===== config.mk =====
export PLATFORM = ihp-sg13g2
export DESIGN_NAME = multicycle_ctrl
export DESIGN_NICKNAME = d
export VERILOG_FILES = /design/src/rtl/kgp_ctrl_pkg.sv /design/src/rtl/instr_decode.sv /design/src/rtl/multicycle_ctrl.sv
export SDC_FILE = /design/constraint.sdc
export NUM_CORES = 1
export LEC_CHECK = 0
export BUFFER_PORTS_ARGS = -buffer_cell sg13g2_buf_2
export CORE_UTILIZATION = 25
export DETAILED_ROUTE_END_ITERATION = 8
export GPL_TIMING_DRIVEN = 1
export MAX_ROUTING_LAYER = Metal4
export PLACE_DENSITY_LB_ADDON = 0.08
export SYNTH_ARGS = -nofsm -noshare
export SYNTH_HDL_FRONTEND = slang
export SYNTH_SLANG_ARGS = --single-unit
export TNS_END_PERCENT = 30

===== constraint.sdc =====
create_clock -name clk -period 1.3 [get_ports clk]
set_clock_uncertainty 0.2 [all_clocks]
set_input_delay 0.065 -clock clk [delete_from_list [all_inputs] [get_ports clk]]
set_output_delay 0.065 -clock clk [all_outputs]
set_load 0.02 [all_outputs]

===== src/rtl/kgp_ctrl_pkg.sv =====
// Shared types and encodings for the KGP-RISC multi-cycle controller.
// Opcodes, condition codes, ALU functions, FSM states and instruction classes.
package kgp_ctrl_pkg;

  typedef enum logic [2:0] {
    S_IDLE,
    S_IF,
    S_ID,
    S_EX,
    S_MEM,
    S_WB,
    S_HALTED,
    S_TRAP
  } state_t;

  typedef enum logic [3:0] {
    CLS_ALU,
    CLS_ADDI,
    CLS_LW,
    CLS_SW,
    CLS_BEQZ,
    CLS_BNEZ,
    CLS_J,
    CLS_HALT,
    CLS_ILL
  } iclass_t;

  localparam logic [5:0] OP_RTYPE = 6'h00;
  localparam logic [5:0] OP_ADDI  = 6'h01;
  localparam logic [5:0] OP_LW    = 6'h02;
  localparam logic [5:0] OP_SW    = 6'h03;
  localparam logic [5:0] OP_BEQZ  = 6'h04;
  localparam logic [5:0] OP_BNEZ  = 6'h05;
  localparam logic [5:0] OP_J     = 6'h06;
  localparam logic [5:0] OP_HALT  = 6'h3F;

  localparam logic [1:0] COND_FALSE  = 2'b00;
  localparam logic [1:0] COND_TRUE   = 2'b01;
  localparam logic [1:0] COND_AZERO  = 2'b10;
  localparam logic [1:0] COND_ANZERO = 2'b11;

  localparam logic [3:0] ALU_ADD = 4'd0;
  localparam logic [3:0] ALU_SUB = 4'd1;
  localparam logic [3:0] ALU_AND = 4'd2;
  localparam logic [3:0] ALU_OR  = 4'd3;
  localparam logic [3:0] ALU_XOR = 4'd4;
  localparam logic [3:0] ALU_SLL = 4'd5;
  localparam logic [3:0] ALU_SRL = 4'd6;
  localparam logic [3:0] ALU_SRA = 4'd7;

endpackage


===== src/rtl/instr_decode.sv =====
// Combinational instruction decoder: classifies irout and extracts the
// R-type ALU function; anything unrecognised is reported as illegal.
module instr_decode
  import kgp_ctrl_pkg::*;
(
  input  logic [31:0] irout,
  output iclass_t     iclass,
  output logic        illegal,
  output logic [3:0]  alufunc
);

  // Register/immediate/offset fields are consumed by the datapath, not here.
  logic unused_fields;
  assign unused_fields = ^irout[25:6];

  always_comb begin
    iclass  = CLS_ILL;
    alufunc = ALU_ADD;
    case (irout[31:26])
      OP_RTYPE: begin
        if (irout[5:4] == 2'b00) begin
          iclass  = CLS_ALU;
          alufunc = irout[3:0];
        end
      end
      OP_ADDI: iclass = CLS_ADDI;
      OP_LW:   iclass = CLS_LW;
      OP_SW:   iclass = CLS_SW;
      OP_BEQZ: iclass = CLS_BEQZ;
      OP_BNEZ: iclass = CLS_BNEZ;
      OP_J:    iclass = CLS_J;
      OP_HALT: iclass = CLS_HALT;
      default: iclass = CLS_ILL;
    endcase
  end

  assign illegal = (iclass == CLS_ILL);

endmodule


===== src/rtl/multicycle_ctrl.sv =====
// Multi-cycle control FSM for the KGP-RISC datapath: Moore decode of every
// datapath enable/select from the registered state and irout, plus status and retired count.
module multicycle_ctrl
  import kgp_ctrl_pkg::*;
#(
  parameter int COUNT_W    = 32,
  parameter bit AUTO_START = 1'b0
) (
  input  logic               clk,
  input  logic               reset,
  input  logic               start,
  input  logic [31:0]        irout,
  output logic               readim,
  output logic               ldir,
  output logic               ldnpc,
  output logic               ldA,
  output logic               ldB,
  output logic               ldimm,
  output logic [1:0]         opcond,
  output logic               alusel1,
  output logic               alusel2,
  output logic               aluen,
  output logic               ldaluout,
  output logic [3:0]         alufunc,
  output logic               writedmem,
  output logic               readdmem,
  output logic               ldlmd,
  output logic               selwb,
  output logic               regwrite,
  output logic               branch,
  output logic               ldpc,
  output logic               busy,
  output logic               halted,
  output logic               illegal,
  output logic [COUNT_W-1:0] instr_count
);

  state_t     state, state_nxt;
  iclass_t    iclass;
  logic       dec_illegal;
  logic [3:0] dec_func;
  logic [1:0] br_cond;

  instr_decode u_decode (
    .irout   (irout),
    .iclass  (iclass),
    .illegal (dec_illegal),
    .alufunc (dec_func)
  );

  assign br_cond = (iclass == CLS_BNEZ) ? COND_ANZERO : COND_AZERO;

  always_ff @(posedge clk or negedge reset) begin
    if (!reset) state <= S_IDLE;
    else        state <= state_nxt;
  end

  always_comb begin
    state_nxt = state;
    readim    = 1'b0;
    ldir      = 1'b0;
    ldnpc     = 1'b0;
    ldA       = 1'b0;
    ldB       = 1'b0;
    ldimm     = 1'b0;
    opcond    = COND_FALSE;
    alusel1   = 1'b0;
    alusel2   = 1'b0;
    aluen     = 1'b0;
    ldaluout  = 1'b0;
    alufunc   = ALU_ADD;
    writedmem = 1'b0;
    readdmem  = 1'b0;
    ldlmd     = 1'b0;
    selwb     = 1'b0;
    regwrite  = 1'b0;
    branch    = 1'b0;
    ldpc      = 1'b0;
    busy      = 1'b0;
    halted    = 1'b0;
    illegal   = 1'b0;
    case (state)
      S_IDLE: begin
        if (start || AUTO_START) state_nxt = S_IF;
      end
      S_IF: begin
        busy      = 1'b1;
        readim    = 1'b1;
        ldir      = 1'b1;
        ldnpc     = 1'b1;
        state_nxt = S_ID;
      end
      // HALT retires here: the PC still steps past it so a restart resumes after it.
      S_ID: begin
        busy  = 1'b1;
        ldA   = 1'b1;
        ldB   = 1'b1;
        ldimm = 1'b1;
        if (dec_illegal) begin
          state_nxt = S_TRAP;
        end else if (iclass == CLS_HALT) begin
          ldpc      = 1'b1;
          state_nxt = S_HALTED;
        end else begin
          state_nxt = S_EX;
        end
      end
      S_EX: begin
        busy     = 1'b1;
        aluen    = 1'b1;
        ldaluout = 1'b1;
        case (iclass)
          CLS_ALU: begin
            alusel1   = 1'b1;
            alufunc   = dec_func;
            state_nxt = S_WB;
          end
          CLS_ADDI: begin
            alusel1   = 1'b1;
            alusel2   = 1'b1;
            state_nxt = S_WB;
          end
          CLS_LW, CLS_SW: begin
            alusel1   = 1'b1;
            alusel2   = 1'b1;
            state_nxt = S_MEM;
          end
          CLS_BEQZ, CLS_BNEZ: begin
            alusel2   = 1'b1;
            opcond    = br_cond;
            state_nxt = S_MEM;
          end
          CLS_J: begin
            branch    = 1'b1;
            ldpc      = 1'b1;
            state_nxt = S_IF;
          end
          default: state_nxt = S_TRAP;
        endcase
      end
      // Branch target (NPC+imm) sits in ALUOut; opcond picks it or NPC.
      S_MEM: begin
        busy = 1'b1;
        case (iclass)
          CLS_LW: begin
            readdmem  = 1'b1;
            ldlmd     = 1'b1;
            state_nxt = S_WB;
          end
          CLS_SW: begin
            writedmem = 1'b1;
            ldpc      = 1'b1;
            state_nxt = S_IF;
          end
          CLS_BEQZ, CLS_BNEZ: begin
            opcond    = br_cond;
            ldpc      = 1'b1;
            state_nxt = S_IF;
          end
          default: state_nxt = S_TRAP;
        endcase
      end
      S_WB: begin
        busy      = 1'b1;
        regwrite  = 1'b1;
        ldpc      = 1'b1;
        selwb     = (iclass != CLS_LW);
        state_nxt = S_IF;
      end
      S_HALTED: begin
        halted = 1'b1;
        if (start) state_nxt = S_IF;
      end
      S_TRAP: begin
        illegal = 1'b1;
      end
      default: state_nxt = S_IDLE;
    endcase
  end

  always_ff @(posedge clk or negedge reset) begin
    if (!reset)    instr_count <= '0;
    else if (ldpc) instr_count <= instr_count + COUNT_W'(1);
  end

endmodule


===== ihp-sg13g2_excerpts/config.mk =====
# Some lines of ihp-sg13g2/config.mk
# A value set with ?= is a default, which the design's own settings replace.
export DONT_USE_CELLS += \
sg13g2_lgcp_1 \
sg13g2_sighold \
sg13g2_slgcp_1 \
sg13g2_dfrbp_2
export IO_PLACER_V ?= Metal2
export IO_PLACER_H ?= Metal3
export CORE_MARGIN ?= 17.5
export PLACE_DENSITY ?= 0.65
export MIN_ROUTING_LAYER    ?= Metal2
export MAX_ROUTING_LAYER    ?= Metal5

===== ihp-sg13g2_excerpts/tech.lef =====
# Some lines of ihp-sg13g2/lef/sg13g2_tech.lef
LAYER Metal1
  TYPE ROUTING ;
  DIRECTION HORIZONTAL ;
  PITCH 0.42 ;
  WIDTH 0.16 ;
END Metal1
LAYER Metal2
  TYPE ROUTING ;
  DIRECTION VERTICAL ;
  PITCH 0.48 ;
  WIDTH 0.20 ;
END Metal2
LAYER Metal3
  TYPE ROUTING ;
  DIRECTION HORIZONTAL ;
  PITCH 0.42 ;
  WIDTH 0.20 ;
END Metal3
LAYER Metal4
  TYPE ROUTING ;
  DIRECTION VERTICAL ;
  PITCH 0.48 ;
  WIDTH 0.20 ;
END Metal4
LAYER Metal5
  TYPE ROUTING ;
  DIRECTION HORIZONTAL ;
  PITCH 0.42 ;
  WIDTH 0.20 ;
END Metal5
# Some lines of ihp-sg13g2/lef/sg13g2_stdcell.lef
SITE CoreSite
  CLASS CORE ;
  SIZE 0.48 BY 3.78 ;
END CoreSite

===== ihp-sg13g2_excerpts/setRC.tcl =====
# Some lines of ihp-sg13g2/setRC.tcl
# Resistance in kohm and capacitance in pF, per um of wire. Final timing uses extracted values instead.
set_layer_rc -layer Metal2 -resistance 2.53519E-03 -capacitance 1.69121E-04
set_layer_rc -layer Metal3 -resistance 1.54329E-03 -capacitance 1.82832E-04
set_layer_rc -layer Metal4 -resistance 6.31424E-04 -capacitance 1.66454E-04
set_layer_rc -layer Metal5 -resistance 6.84051E-04 -capacitance 8.57431E-05
set_wire_rc -signal -resistance 2.07259E-03 -capacitance 1.73072E-04
set_wire_rc -clock -resistance 2.48603E-03 -capacitance 1.44812E-04

===== ihp-sg13g2_excerpts/cells.lib =====
/* Excerpt of the cell library that the flow read, with its values unchanged. Cells: for some kinds
   of gate, the type with the most total area after synthesis of the first run. Some cells of the
   worst setup path after layout of the first run are included. Delay tables are given for some arcs
   of that path, cut to the rows and columns near its slews and loads. Everything else is left out.
   */
/* ihp-sg13g2/lib/sg13g2_stdcell_typ_1p20V_25C.lib */
library (sg13g2_stdcell_typ_1p20V_25C) {
  delay_model : table_lookup;
  capacitive_load_unit (1,pf);
  leakage_power_unit : "1pW";
  time_unit : "1ns";
  voltage_unit : "1V";
  nom_temperature : 25;
  nom_voltage : 1.2;
  operating_conditions (sg13g2_stdcell_typ_1p20V_25C) {
    process : 1;
    temperature : 25;
    voltage : 1.2;
  }
  lu_table_template (TIMING_DELAY_7x7ds1) {
    variable_1 : input_net_transition;
    variable_2 : total_output_net_capacitance;
  }
  cell (sg13g2_a21oi_1) {
    area : 9.072;
    cell_leakage_power : 114.477;
    pin (Y) {
      direction : "output";
      function : "!((A1*A2)+B1)";
    }
    pin (A1) {
      direction : "input";
      capacitance : 0.00301392;
    }
    pin (A2) {
      direction : "input";
      capacitance : 0.00304949;
    }
    pin (B1) {
      direction : "input";
      capacitance : 0.00287829;
    }
  }
  cell (sg13g2_a21oi_2) {
    area : 14.5152;
    pin (Y) {
      direction : "output";
      function : "!((A1*A2)+B1)";
      timing () {
        related_pin : "A2";
        timing_sense : negative_unate;
        timing_type : combinational;
        cell_fall (TIMING_DELAY_7x7ds1) {
          index_1 ("0.0186, 0.0966");
          index_2 ("0.001, 0.0468");
          values ( \
            "0.0407251, 0.137925", \
            "0.0687005, 0.175312" \
          );
        }
      }
    }
    pin (A1) {
      direction : "input";
      capacitance : 0.00581304;
    }
    pin (A2) {
      direction : "input";
      capacitance : 0.00608028;
    }
    pin (B1) {
      direction : "input";
      capacitance : 0.00564011;
    }
  }
  cell (sg13g2_and2_1) {
    area : 9.072;
    cell_leakage_power : 137.61;
    pin (X) {
      direction : "output";
      function : "(A*B)";
    }
    pin (A) {
      direction : "input";
      capacitance : 0.00254256;
    }
    pin (B) {
      direction : "input";
      capacitance : 0.00253612;
    }
  }
  cell (sg13g2_and2_2) {
    area : 10.8864;
    pin (X) {
      direction : "output";
      function : "(A*B)";
      timing () {
        related_pin : "B";
        timing_sense : positive_unate;
        timing_type : combinational;
        cell_rise (TIMING_DELAY_7x7ds1) {
          index_1 ("0.0186, 0.0966, 0.174, 0.3294");
          index_2 ("0.001, 0.0468, 0.078");
          values ( \
            "0.0863817, 0.164218, 0.208246", \
            "0.119986, 0.198528, 0.24261", \
            "0.144608, 0.224905, 0.269037", \
            "0.181627, 0.265615, 0.309697" \
          );
        }
      }
    }
    pin (A) {
      direction : "input";
      capacitance : 0.00253864;
    }
    pin (B) {
      direction : "input";
      capacitance : 0.00255322;
    }
  }
  cell (sg13g2_buf_1) {
    area : 7.2576;
    pin (X) {
      direction : "output";
      function : "A";
      timing () {
        related_pin : "A";
        timing_sense : positive_unate;
        timing_type : combinational;
        cell_fall (TIMING_DELAY_7x7ds1) {
          index_1 ("0.0186, 0.0966");
          index_2 ("0.001, 0.0234");
          values ( \
            "0.0526983, 0.107891", \
            "0.0854813, 0.142136" \
          );
        }
      }
    }
    pin (A) {
      direction : "input";
      capacitance : 0.00226339;
    }
  }
  cell (sg13g2_dfrbpq_1) {
    area : 48.9888;
    cell_leakage_power : 510.516;
    pin (Q) {
      direction : "output";
      function : "IQ";
    }
    pin (CLK) {
      direction : "input";
      capacitance : 0.00276968;
    }
    pin (D) {
      direction : "input";
      capacitance : 0.00141962;
    }
    pin (RESET_B) {
      direction : "input";
      capacitance : 0.00508666;
    }
    ff (IQ,IQN) {
      clear : "RESET_B'";
      clocked_on : "CLK";
      next_state : "D";
    }
  }
  cell (sg13g2_nand4_1) {
    area : 10.8864;
    cell_leakage_power : 91.5718;
    pin (Y) {
      direction : "output";
      function : "!(A*B*C*D)";
    }
    pin (A) {
      direction : "input";
      capacitance : 0.00287103;
    }
    pin (B) {
      direction : "input";
      capacitance : 0.00301034;
    }
    pin (C) {
      direction : "input";
      capacitance : 0.00302907;
    }
    pin (D) {
      direction : "input";
      capacitance : 0.00299934;
    }
  }
  cell (sg13g2_nor3_2) {
    area : 16.3296;
    pin (Y) {
      direction : "output";
      function : "!(A+B+C)";
      timing () {
        related_pin : "B";
        timing_sense : negative_unate;
        timing_type : combinational;
        cell_rise (TIMING_DELAY_7x7ds1) {
          index_1 ("0.0186, 0.0966");
          index_2 ("0.001, 0.0468, 0.078");
          values ( \
            "0.0646975, 0.269395, 0.406645", \
            "0.0892436, 0.298488, 0.43628" \
          );
        }
      }
    }
    pin (A) {
      direction : "input";
      capacitance : 0.00575969;
    }
    pin (B) {
      direction : "input";
      capacitance : 0.0057518;
    }
    pin (C) {
      direction : "input";
      capacitance : 0.00557185;
    }
  }
  cell (sg13g2_xor2_1) {
    area : 14.5152;
    cell_leakage_power : 184.817;
    pin (X) {
      direction : "output";
      function : "(A^B)";
    }
    pin (A) {
      direction : "input";
      capacitance : 0.00574527;
    }
    pin (B) {
      direction : "input";
      capacitance : 0.00513561;
    }
  }
}

## The excerpt's cells in the synthesized netlist of the first run

Instances and area:

| cell | number | area of all instances (µm²) |
|---|---|---|
| dfrbpq_1 | 35 | 1714.6 |
| xor2_1 | 31 | 450.0 |
| a21oi_1 | 30 | 272.2 |
| nand4_1 | 23 | 250.4 |
| and2_1 | 18 | 163.3 |
| a21oi_2 | 5 | 72.6 |
| buf_1 | 8 | 58.1 |
| other types (25) | 104 | 1123.0 |
| all cells | 254 | 4104.1 |

## Cell delays on the worst setup path of the routed design of the first run

With extracted wires. A load is pins plus wire; the timer also models wire resistance, so a delay can differ from the table's value at that load.

- Path type: register to output
- Clock arrival at the launching flip-flop: 0.2342 ns

Arcs:

| cell | arc | transitions | input wire delay (ns) | input transition (ns) | fanout | load (pF) | cell delay (ns) | output arrival (ns) |
|---|---|---|---|---|---|---|---|---|
| dfrbpq_2 | CLK to Q | rise to fall | 0.0000 | 0.0464 | 3 | 0.0144 | 0.1983 | 0.4326 |
| buf_1 | A to X | fall to fall | 0.0002 | 0.0352 | 2 | 0.0066 | 0.0736 | 0.5063 |
| buf_2 | A to X | fall to fall | 0.0000 | 0.0301 | 2 | 0.0090 | 0.0772 | 0.5836 |
| nor2b_2 | A to Y | fall to rise | 0.0000 | 0.0269 | 3 | 0.0132 | 0.0695 | 0.6532 |
| buf_2 | A to X | rise to rise | 0.0001 | 0.0705 | 2 | 0.0124 | 0.0985 | 0.7517 |
| a21oi_2 | A2 to Y | rise to fall | 0.0001 | 0.0376 | 1 | 0.0070 | 0.0606 | 0.8125 |
| nor3_2 | B to Y | fall to rise | 0.0001 | 0.0547 | 2 | 0.0108 | 0.1201 | 0.9326 |
| and2_2 | B to X | rise to rise | 0.0002 | 0.1033 | 1 | 0.0101 | 0.1377 | 1.0706 |
| buf_8 | A to X | rise to rise | 0.0001 | 0.0397 | 1 | 0.0244 | 0.0752 | 1.1458 |

- Arrival: 1.1462 ns
- Required time: 1.0350 ns
- Setup slack: -0.1112 ns

==> results.py, run 1 <==
metrics = {
    "run_status": {
        "outcome": "complete, but fails checks",
        "violations": "negative setup slack",
    },
    "timing": {
        "tightest_slew_ns": 0.2438,
        "rsz0062_at_grt": "yes",
        "setup_viol": 43,
        "maxSlewViolCount": 0,
        "slew_headroom_pct": 90.28,
        "drv_fanout": 0,
        "setup_tns_ns": -1.573,
        "finalHoldViolCount": 0,
        "clock.fmax_mhz": 708.6,
        "period_share_pct": 108.6,
        "timing.final.ws_setup_ns": -0.1112,
        "min_period_ns": 1.411,
    },
    "final_layout": {
        "n_antenna_cell": 0,
        "fin_nets": 456,
        "seqCellArea_mm2": 0.001742,
        "fin_util_pct": 38.20,
        "drive_gt1_share_pct": 42.72,
        "area_delta_synth_final_pct": 48.23,
        "n_fill_cell": 1051,
        "multi_input_area_mm2": 0.002226,
    },
    "global_routing": {
        "antenna_found_initial": 0,
        "grt_pass1_wl_mm": 16.05,
        "overflow": 0,
        "grt_max_degree": 9,
        "grt_use_total_pct": 7.462,
        "grt_pass1_vias": 2526,
    },
    "power": {
        "ir_drop_uv": 4567,
        "p_leak_nw": 648.7,
        "power_density_mw_per_mm2": 615.3,
    },
    "yosys": {
        "ys_ff_latch": 35,
        "synth_most_common_cell": "dfrbpq_1",
        "synth_top_area_share_pct": 41.78,
        "synth.yosys.seq_area_share_pct": 41.78,
        "yosys_warnings": 1,
        "synth_cell_types": 32,
        "ys_top_cells_by_count": "dfrbpq_1 (35), xor2_1 (31), a21oi_1 (30)",
        "syn_area_per_cell_um2": 16.16,
        "synth_area_mm2": 0.004104,
        "syn_nets": 289,
        "netlist_instances": 254,
        "synthTopCellsByArea": "dfrbpq_1 (42%), xor2_1 (11%), a21oi_1 (6.6%)",
        "ys.flop_type": "dfrbpq_1",
        "yosysTopAreaCell": "dfrbpq_1",
    },
    "clocking": {
        "clock_sinks": 35,
        "cts-root-buf": "buf_4",
        "clkTransAtPathRegs_ns": 0.05,
        "cts_buffers": 9,
        "cts_buffer_depth": 2,
        "cts_tree": "built",
        "clk_latency_ns": 0.23,
        "ctsHtreeMaxLevel": 3,
    },
    "floorplanning": {
        "die_h_um": 163.1,
        "die_w_um": 163.1,
        "die-area_mm2": 0.02661,
        "num_rows": 33,
        "start_util_pct": 25.77,
        "ios": 93,
        "core-area_mm2": 0.01593,
        "tap_cells": 0,
    },
    "worst_setup_path": {
        "cpMostUsedCell": "buf_2",
        "rrSetupSlack_ns": -0.05,
        "crit_fanout": 3,
        "reg2reg_from": "instr_count[10]",
        "start_kind": "register",
        "crit_family": "buffers and inverters",
        "crit_slowest_cell": "dfrbpq_2",
        "worstSetupPathType": "reg -> out",
        "cp.required_ns": 1.03,
        "reg2reg_to": "instr_count[25]",
        "crit_arrival_ns": 1.15,
        "cp-end-kind": "output port",
        "path_depth": 8,
        "max_stage_delay_ns": 0.20,
        "reg2regPathDepth": 6,
        "cp_num_buf_inv": 4,
        "worstPathCellList": "buf_1, buf_2, nor2b_2, buf_2, a21oi_2, nor3_2, and2_2, buf_8",
    },
    "placed_design": {
        "dp_hpwl_mm": 8.021,
        "finalWeightedCongestion": 0.7228,
        "numPortBuffers": 72,
    },
    "route": {
        "drt_first_pass_iters": 4,
        "drc": 0,
        "ant_nets": 0,
        "wl_per_cell_um": 24.47,
        "drtIter0Drc": 57,
        "vias": 2308,
        "routed_wl_mm": 10.43,
        "avgViaCountPerCell": 5.418,
    },
    "hold_path": {
        "hold_depth": 1,
        "hold_start": "instr_count[31]",
        "min_to": "instr_count[31]",
        "hold_path.class": "reg -> reg",
    },
    "run": {
        "drv_cap": 0,
    },
}
-- cell type report --
type / count / share of cell area (%)
inverters: 6 / 0.5667
repair buffers: 182 / 31.37
flip-flops and latches: 35 / 28.63
multi-input cells: 187 / 36.59
clock buffers: 11 / 2.386
clock inverters: 5 / 0.4474
-- cells in the final DEF, fill, tap and decap left out, types with 2 or more instances in the layout --
| cell | Yosys | layout |
|---|---|---|
| a22oi_1 | 2 | 2 |
| dfrbpq_1 | 35 | 20 |
| nor4_2 | 2 | 4 |
| and3_1 | 3 | 3 |
| nand2_2 | 0 | 3 |
| buf_2 | 8 | 82 |
| buf_16 | 1 | 3 |
| nor2_1 | 8 | 7 |
| buf_1 | 8 | 76 |
| or2_1 | 2 | 2 |
| and4_1 | 5 | 3 |
| nor2_2 | 1 | 2 |
| and2_1 | 18 | 17 |
| buf_8 | 5 | 17 |
| inv_1 | 6 | 10 |
| nor2b_2 | 0 | 4 |
| nor3_2 | 0 | 4 |
| buf_4 | 4 | 13 |
| and4_2 | 1 | 3 |
| nand2_1 | 12 | 9 |
| dlygate4sd3_1 | 0 | 2 |
| nand3_1 | 12 | 12 |
| xor2_1 | 31 | 31 |
| a21oi_2 | 5 | 30 |
| xnor2_1 | 2 | 2 |
| nand2b_1 | 4 | 4 |
| a21oi_1 | 30 | 5 |
| nand4_1 | 23 | 23 |
| nor3_1 | 11 | 7 |
| dfrbpq_2 | 0 | 15 |
| o21ai_1 | 5 | 5 |
-- registers in the layout, indices dropped and copies added, names as in the netlist --
register,cells
instr_count,32
state,3
-- how the worst max path moves through the flow --
stage                               start              end
after CTS                        state[1]       alufunc[0]
after detailed placement   instr_count[7]  instr_count[15]
final                            state[1]        opcond[0]
after global placement     instr_count[7]  instr_count[15]
after global routing             state[1]       alufunc[0]
after floorplan           instr_count[12]  instr_count[30]
-- power by group --
| group | internal, mW | switching [mW] | total, mW |
|---|---|---|---|
| registers | 1.62 | 0.0587 | 1.68 |
| clock network | 0.282 | 0.284 | 0.567 |
| logic | 0.699 | 0.796 | 1.49 |
| total | 2.60 | 1.14 | 3.74 |
-- per-stage QoR --
| step | total power, mW | std cells | area (um2) | setup WS [ns] | hold WS, ns |
|---|---|---|---|---|---|
| 2_1_floorplan | 2.443 | 254 | 4140 | -0.05064 | -0.03799 |
| 3_3_place_gp | 2.931 | 388 | 5235 | -0.1301 | 0.08402 |
| 3_5_place_dp | 2.925 | 388 | 5235 | -0.1063 | 0.08173 |
| 4_1_cts | 3.625 | 414 | 5697 | -0.1513 | 0.08615 |
| 5_1_grt | 3.974 | 426 | 6084 | -0.2187 | 0.1094 |
| 6_report | 3.744 | 426 | 6084 | -0.1112 | 0.08546 |
-- layer usage --
metal / global-route usage [%] / wire (um) / share of wire (%)
Metal5: - / 0 / 0
Metal4: 0 / 63 / 0.60
Metal3: 9.290 / 4946 / 47
Metal2: 12.55 / 5416 / 52
-- repair_timing --
| item | CTS | global route |
|---|---|---|
| gates cloned | 0 | 0 |
| setup buffers | 8 | 13 |
| pin swaps | 22 | 38 |
| endpoints found under the hold margin | 4 | 0 |
| resized for setup | 33 | 43 |
| setup endpoints to repair | 43 | 53 |
| hold buffers | 2 | 0 |
-- cells by family (layout without fill, tap and decap cells) --
logic type,after synthesis,in the layout,synth area share (%)
AO/OA/AOI/OAI,44,44,10.70
flip-flops,35,35,41.78
AND/OR/NAND/NOR,110,110,26.48
buffers and inverters,32,204,9.372
XOR/XNOR,33,33,11.67
No activity file was read; power rests on OpenSTA's default activity.
==> run 2, diff against run 1 <==
--- a/config.mk
+++ b/config.mk
@@ -5,8 +5,10 @@
 export SDC_FILE = /design/constraint.sdc
 export NUM_CORES = 1
 export LEC_CHECK = 0
+export ABC_AREA = 1
 export BUFFER_PORTS_ARGS = -buffer_cell sg13g2_buf_2
 export CORE_UTILIZATION = 25
+export CTS_CLUSTER_DIAMETER = 150
 export DETAILED_ROUTE_END_ITERATION = 8
 export GPL_TIMING_DRIVEN = 1
 export MAX_ROUTING_LAYER = Metal4
==> run 2 against run 1 <==
Compared with the run above: the flow still finishes with violations (negative setup slack); sequential cell count did not move; register-to-register slack worse by 0.17 ns; clock power down 8.1%; clock-buffer cell count shrank 2; sequential power is essentially flat; largest cell class is now registers.
==> results.py, run 2 <==
metrics = {
    "floorplanning": {
        "die_w_um": 152.6,
        "tap_cells": 0,
        "ios": 93,
        "die-area_mm2": 0.02329,
        "die_h_um": 152.6,
        "start_util_pct": 26.04,
        "core-area_mm2": 0.01328,
        "num_rows": 30,
    },
    "global_routing": {
        "antenna_found_initial": 0,
        "overflow": 0,
        "grt_pass1_wl_mm": 13.30,
        "grt_use_total_pct": 6.939,
        "grt_pass1_vias": 2167,
        "grt_max_degree": 9,
    },
    "placed_design": {
        "place_inst": 374,
        "dp_hpwl_mm": 6.578,
        "finalWeightedCongestion": 0.7066,
        "pre_cts_slack_ns": -0.2922,
        "placed_area_mm2": 0.004643,
        "numPortBuffers": 72,
    },
    "clocking": {
        "cts_buffer_depth": 2,
        "cts-root-buf": "buf_4",
        "clkTransAtPathRegs_ns": 0.04,
        "clock_sinks": 35,
        "clk_latency_ns": 0.22,
        "cts_buffers": 9,
        "cts_tree": "built",
        "ctsHtreeMaxLevel": 3,
    },
    "power": {
        "ir_drop_uv": 7456,
        "power_density_mw_per_mm2": 653.3,
        "p_leak_nw": 524.3,
    },
    "run": {
        "drv_cap": 0,
    },
    "worst_setup_path": {
        "start_kind": "register",
        "worstSetupPathType": "reg -> reg",
        "rrSetupSlack_ns": -0.22,
        "cp.required_ns": 1.20,
        "crit_arrival_ns": 1.42,
        "crit_fanout": 4,
        "cp-end-kind": "register",
    },
    "final_layout": {
        "area_delta_synth_final_pct": 47.11,
        "layoutNonFillerInstCount": 410,
        "reg.largest.list": "instr_count x32, state x3",
        "regMostFlops": "instr_count",
        "n_antenna_cell": 0,
        "fin_area_mm2": 0.005088,
        "largest_register_ff_count": 32,
        "layout.cells.most_common_list": "buf_1 (89), buf_2 (85), inv_1 (40), dfrbpq_1 (32), nand2_1 (19)",
        "fin_util_pct": 38.31,
        "fin_nets": 442,
        "drive_gt1_share_pct": 30.73,
        "layout_commonest_cell": "buf_1",
    },
    "route": {
        "avgViaCountPerCell": 4.705,
        "metal2_length_mm": 4.313,
        "routed_wl_mm": 8.180,
        "wl_per_cell_um": 19.95,
        "drt_first_pass_iters": 4,
        "routed.top_layer": "Metal4",
        "ant_nets": 0,
        "dr_wl_metal3_mm": 3.835,
        "vias": 1929,
        "dr_wl_metal4_um": 31,
        "drc": 0,
        "drtIter0Drc": 40,
    },
    "yosys": {
        "yosysTopAreaCell": "dfrbpq_1",
        "synthTopCellsByArea": "dfrbpq_1 (50%), xnor2_1 (6.7%), inv_1 (5.8%)",
        "netlist_instances": 226,
        "synth_most_common_cell": "inv_1",
        "synth_top_area_share_pct": 49.58,
        "synth_area_mm2": 0.003458,
        "ys_top_cells_by_count": "inv_1 (37), dfrbpq_1 (35), nand2_1 (23)",
        "syn_nets": 261,
        "yosys_warnings": 1,
        "synth.yosys.seq_area_share_pct": 49.58,
        "ys_ff_latch": 35,
        "syn_area_per_cell_um2": 15.30,
        "synth_cell_types": 24,
        "ys.flop_type": "dfrbpq_1",
    },
    "timing": {
        "maxSlewViolCount": 0,
        "tightest_slew_ns": 0.2405,
        "finalHoldViolCount": 0,
        "rsz0062_at_grt": "yes",
        "clock.fmax_mhz": 658.6,
        "slew_headroom_pct": 90.41,
        "timing.final.ws_setup_ns": -0.2184,
        "drv_fanout": 0,
        "setup_tns_ns": -4.579,
        "min_period_ns": 1.518,
        "period_share_pct": 116.8,
        "setup_viol": 35,
    },
    "hold_path": {
        "hold_path.class": "in -> reg",
    },
    "run_status": {
        "violations": "negative setup slack",
        "outcome": "complete, but fails checks",
    },
}
==> run 2: layout make-up <==
type	instances	area, um2
fillers	930	8194
flip-flops and latches	35	1720
inverters	38	212.3
multi-input cells	144	1486
clock inverters	5	27.22
repair buffers	179	1511
clock buffers	9	130.6
==> run 2: metal layers <==
layer	global-route usage, %	up-vias
Metal1	-	1118
Metal2	11.34	805
Metal3	8.861	6
Metal4	0	0
Metal5	-	-
==> run 2: final timing paths <==
path,startpoint,end,depth (start not counted)
hold / removal,irout[28],state[2],5
max in group asynchronous,reset,instr_count[8],3
hold reg to reg,instr_count[31],instr_count[31],1
setup reg to reg,state[1],instr_count[27],12
min in group asynchronous,reset,instr_count[23],2
setup / recovery,state[1],instr_count[27],12
==> run 2: logic make-up after synthesis <==
family | synth area share, %
xor+xnor | 9.234
flops | 49.58
buf+inv | 9.077
compound gates | 5.141
simple gates | 26.97
==> run 2: power breakdown <==
group	internal, mW	switching (mW)
Combinational	0.473	0.641
Sequential	1.63	0.0588
Clock	0.265	0.256
==> run 2: critical path: stages (launching register included) <==
cell and delay [ns]:
dfrbpq_2 0.21, inv_2 0.04, nor3_2 0.11, nand3_1 0.10, nand2_1 0.05, nor2_2 0.04, nand2_2 0.06, nand4_1 0.12
buf_1 0.10, nor3_2 0.12, buf_1 0.11, nor2b_2 0.10, a21oi_1 0.05
==> run 2: repair_timing <==
item / in CTS / in global routing
hold buffers: 2 / 0
setup buffers: 9 / 11
resized for setup: 15 / 15
endpoints found under the setup margin: 42 / 49
endpoints found under the hold margin: 6 / 0
pin swaps: 4 / 5
==> run 2: per-stage QoR <==
step	total power, mW	hold WS (ns)
after floorplan	2.317	-0.03799
after global routing	3.537	0.04609
final	3.324	0.03123
after CTS	3.293	0.02496
after global placement	2.713	0.07223
after detailed placement	2.710	0.07650
==> run 3, diff against run 2 <==
==> constraint.sdc (replaced) <==
create_clock -name clk -period 1.6 [get_ports clk]
set_clock_uncertainty 0.2 [all_clocks]
set_input_delay 0.08 -clock clk [delete_from_list [all_inputs] [get_ports clk]]
set_output_delay 0.08 -clock clk [all_outputs]
set_load 0.02 [all_outputs]
==> run 3 against run 2 <==
Compared with the run above: the flow now finishes without violations; global-route usage shrank 0.47 points; worst setup slack better by 0.28 ns; clock power decreased by 18%; sequential share of layout area rose by 3.0 points; register-to-register slack improved by 0.28 ns; worst hold slack worse by 0.016 ns; cell area shrank 8.2%; combinational power decreased by 25%.
==> results.py, run 3 (same netlist as run 2, synthesis figures left out) <==
metrics = {
    "route": {
        "ant_nets": 0,
        "avgViaCountPerCell": 4.916,
        "drtIter0Drc": 45,
        "drc": 0,
        "drt_first_pass_iters": 4,
        "vias": 1760,
        "routed_wl_mm": 7.726,
        "wl_per_cell_um": 21.58,
    },
    "timing": {
        "rsz0062_at_grt": "yes",
        "tightest_slew_ns": 0.2508,
        "setup_viol": 0,
        "setup_tns_ns": 0,
        "slew_headroom_pct": 90.00,
        "whs_ns": 0.01532,
        "period_share_pct": 95.97,
        "maxSlewViolCount": 0,
        "clock.fmax_mhz": 651.3,
        "finalHoldViolCount": 0,
        "timing.final.ws_setup_ns": 0.06454,
        "min_period_ns": 1.535,
        "drv_fanout": 0,
    },
    "final_layout": {
        "fin_area_mm2": 0.004668,
        "n_fill_cell": 927,
        "regMostFlops": "instr_count",
        "layout_commonest_cell": "buf_2",
        "fin_nets": 390,
        "largest_register_ff_count": 32,
        "reg.largest.list": "instr_count x32, state x3",
        "n_antenna_cell": 0,
        "layout.cells.most_common_list": "buf_2 (78), buf_1 (45), inv_1 (42), dfrbpq_1 (32), nand2_1 (20)",
        "drive_gt1_share_pct": 31.28,
        "layoutNonFillerInstCount": 358,
        "area_delta_synth_final_pct": 34.99,
        "fin_util_pct": 35.15,
    },
    "floorplanning": {
        "tap_cells": 0,
        "core-area_mm2": 0.01328,
        "num_rows": 30,
        "die-area_mm2": 0.02329,
        "ios": 93,
        "die_h_um": 152.6,
        "start_util_pct": 26.04,
        "die_w_um": 152.6,
    },
    "global_routing": {
        "grt_pass1_wl_mm": 12.13,
        "antenna_found_initial": 0,
        "grt_use_total_pct": 6.472,
        "grt_max_degree": 9,
        "overflow": 0,
        "grt_pass1_vias": 1913,
    },
    "worst_setup_path": {
        "start_kind": "register",
        "crit_arrival_ns": 1.45,
        "cp.required_ns": 1.51,
        "reg2reg_from": "state[2]",
        "crit_fanout": 4,
        "rrSetupSlack_ns": 0.06,
        "cp-end-kind": "register",
        "worstSetupPathType": "reg -> reg",
        "crit_start": "state[2]",
    },
    "power": {
        "power_density_mw_per_mm2": 561.0,
        "p_total_mw": 2.619,
        "p_leak_nw": 549.2,
        "ir_drop_uv": 5696,
    },
    "hold_path": {
        "hold_path.class": "in -> reg",
        "hold_start": "irout[31]",
    },
    "clocking": {
        "ctsHtreeMaxLevel": 3,
        "clkTransAtPathRegs_ns": 0.04,
        "cts_buffers": 9,
        "cts_tree": "built",
        "cts_buffer_depth": 2,
        "clock_sinks": 35,
        "clk_latency_ns": 0.22,
        "cts-root-buf": "buf_4",
    },
    "placed_design": {
        "placed_area_mm2": 0.004318,
        "place_inst": 330,
        "finalWeightedCongestion": 0.7127,
        "numPortBuffers": 72,
        "pre_cts_slack_ns": -0.03364,
        "dp_hpwl_mm": 6.285,
    },
    "run": {
        "drv_cap": 0,
    },
    "run_status": {
        "outcome": "finished clean",
    },
}
run 3: changes by cell type in the layout (fill, tap and decap cells not counted), moves of 2 or more:
cell / delta
a21oi_1: +2
a21oi_2: -2
buf_1: -44
buf_2: -7
buf_8: -2
dlygate4sd3_1: +2
inv_1: +2
inv_2: -3
run 3: area by class of cell:
class,count,area [um2],share of cell area [%]
Sequential cell,35,1720,36.84
Clock buffer,9,130.6,2.798
Multi-Input combinational cell,144,1479,31.68
Timing Repair Buffer,127,1100,23.55
Clock inverter,5,27.22,0.5830
Inverter,38,212.3,4.547
run 3: layer usage:
| layer | track usage (%) | vias up | wire, um |
|---|---|---|---|
| Metal4 | 0 | 0 | 3 |
| Metal5 | - | - | 0 |
| Metal1 | - | 1017 | - |
| Metal2 | 10.73 | 741 | 4072 |
| Metal3 | 8.147 | 2 | 3650 |
run 3: final timing paths:
kind	cells past startpoint	endpoint
worst max-delay path	13	instr_count[18]
worst min-delay path	5	state[2]
worst max register to register	13	instr_count[18]
worst min register to register	1	instr_count[31]
max in group asynchronous	3	instr_count[10]
min in group asynchronous	2	instr_count[22]
run 3: power breakdown:
part	total [mW]	internal (mW)	switching (mW)
clock network	0.427	0.215	0.211
registers	1.36	1.32	0.0400
logic	0.828	0.322	0.506
total	2.62	1.86	0.757
run 3: timing repair:
action | in CTS | in global routing
setup endpoints to repair | 3 | 21
hold buffers | 4 | 0
setup buffers | 0 | 10
gates cloned | 0 | 0
gates resized for setup | 1 | 16
pin swaps | 1 | 7
hold endpoints to repair | 5 | 0
run 3: worst max-delay path: stages, from the launching register on:
cell,delay [ns]
dfrbpq_2,0.20
buf_1,0.08
nor3_2,0.09
nand3_1,0.08
nand2_1,0.05
nor2_2,0.04
nand2_2,0.06
nand2_2,0.06
buf_2,0.09
nor2_2,0.07
nand2_2,0.06
nor2b_2,0.06
nand4_1,0.15
xnor2_1,0.12
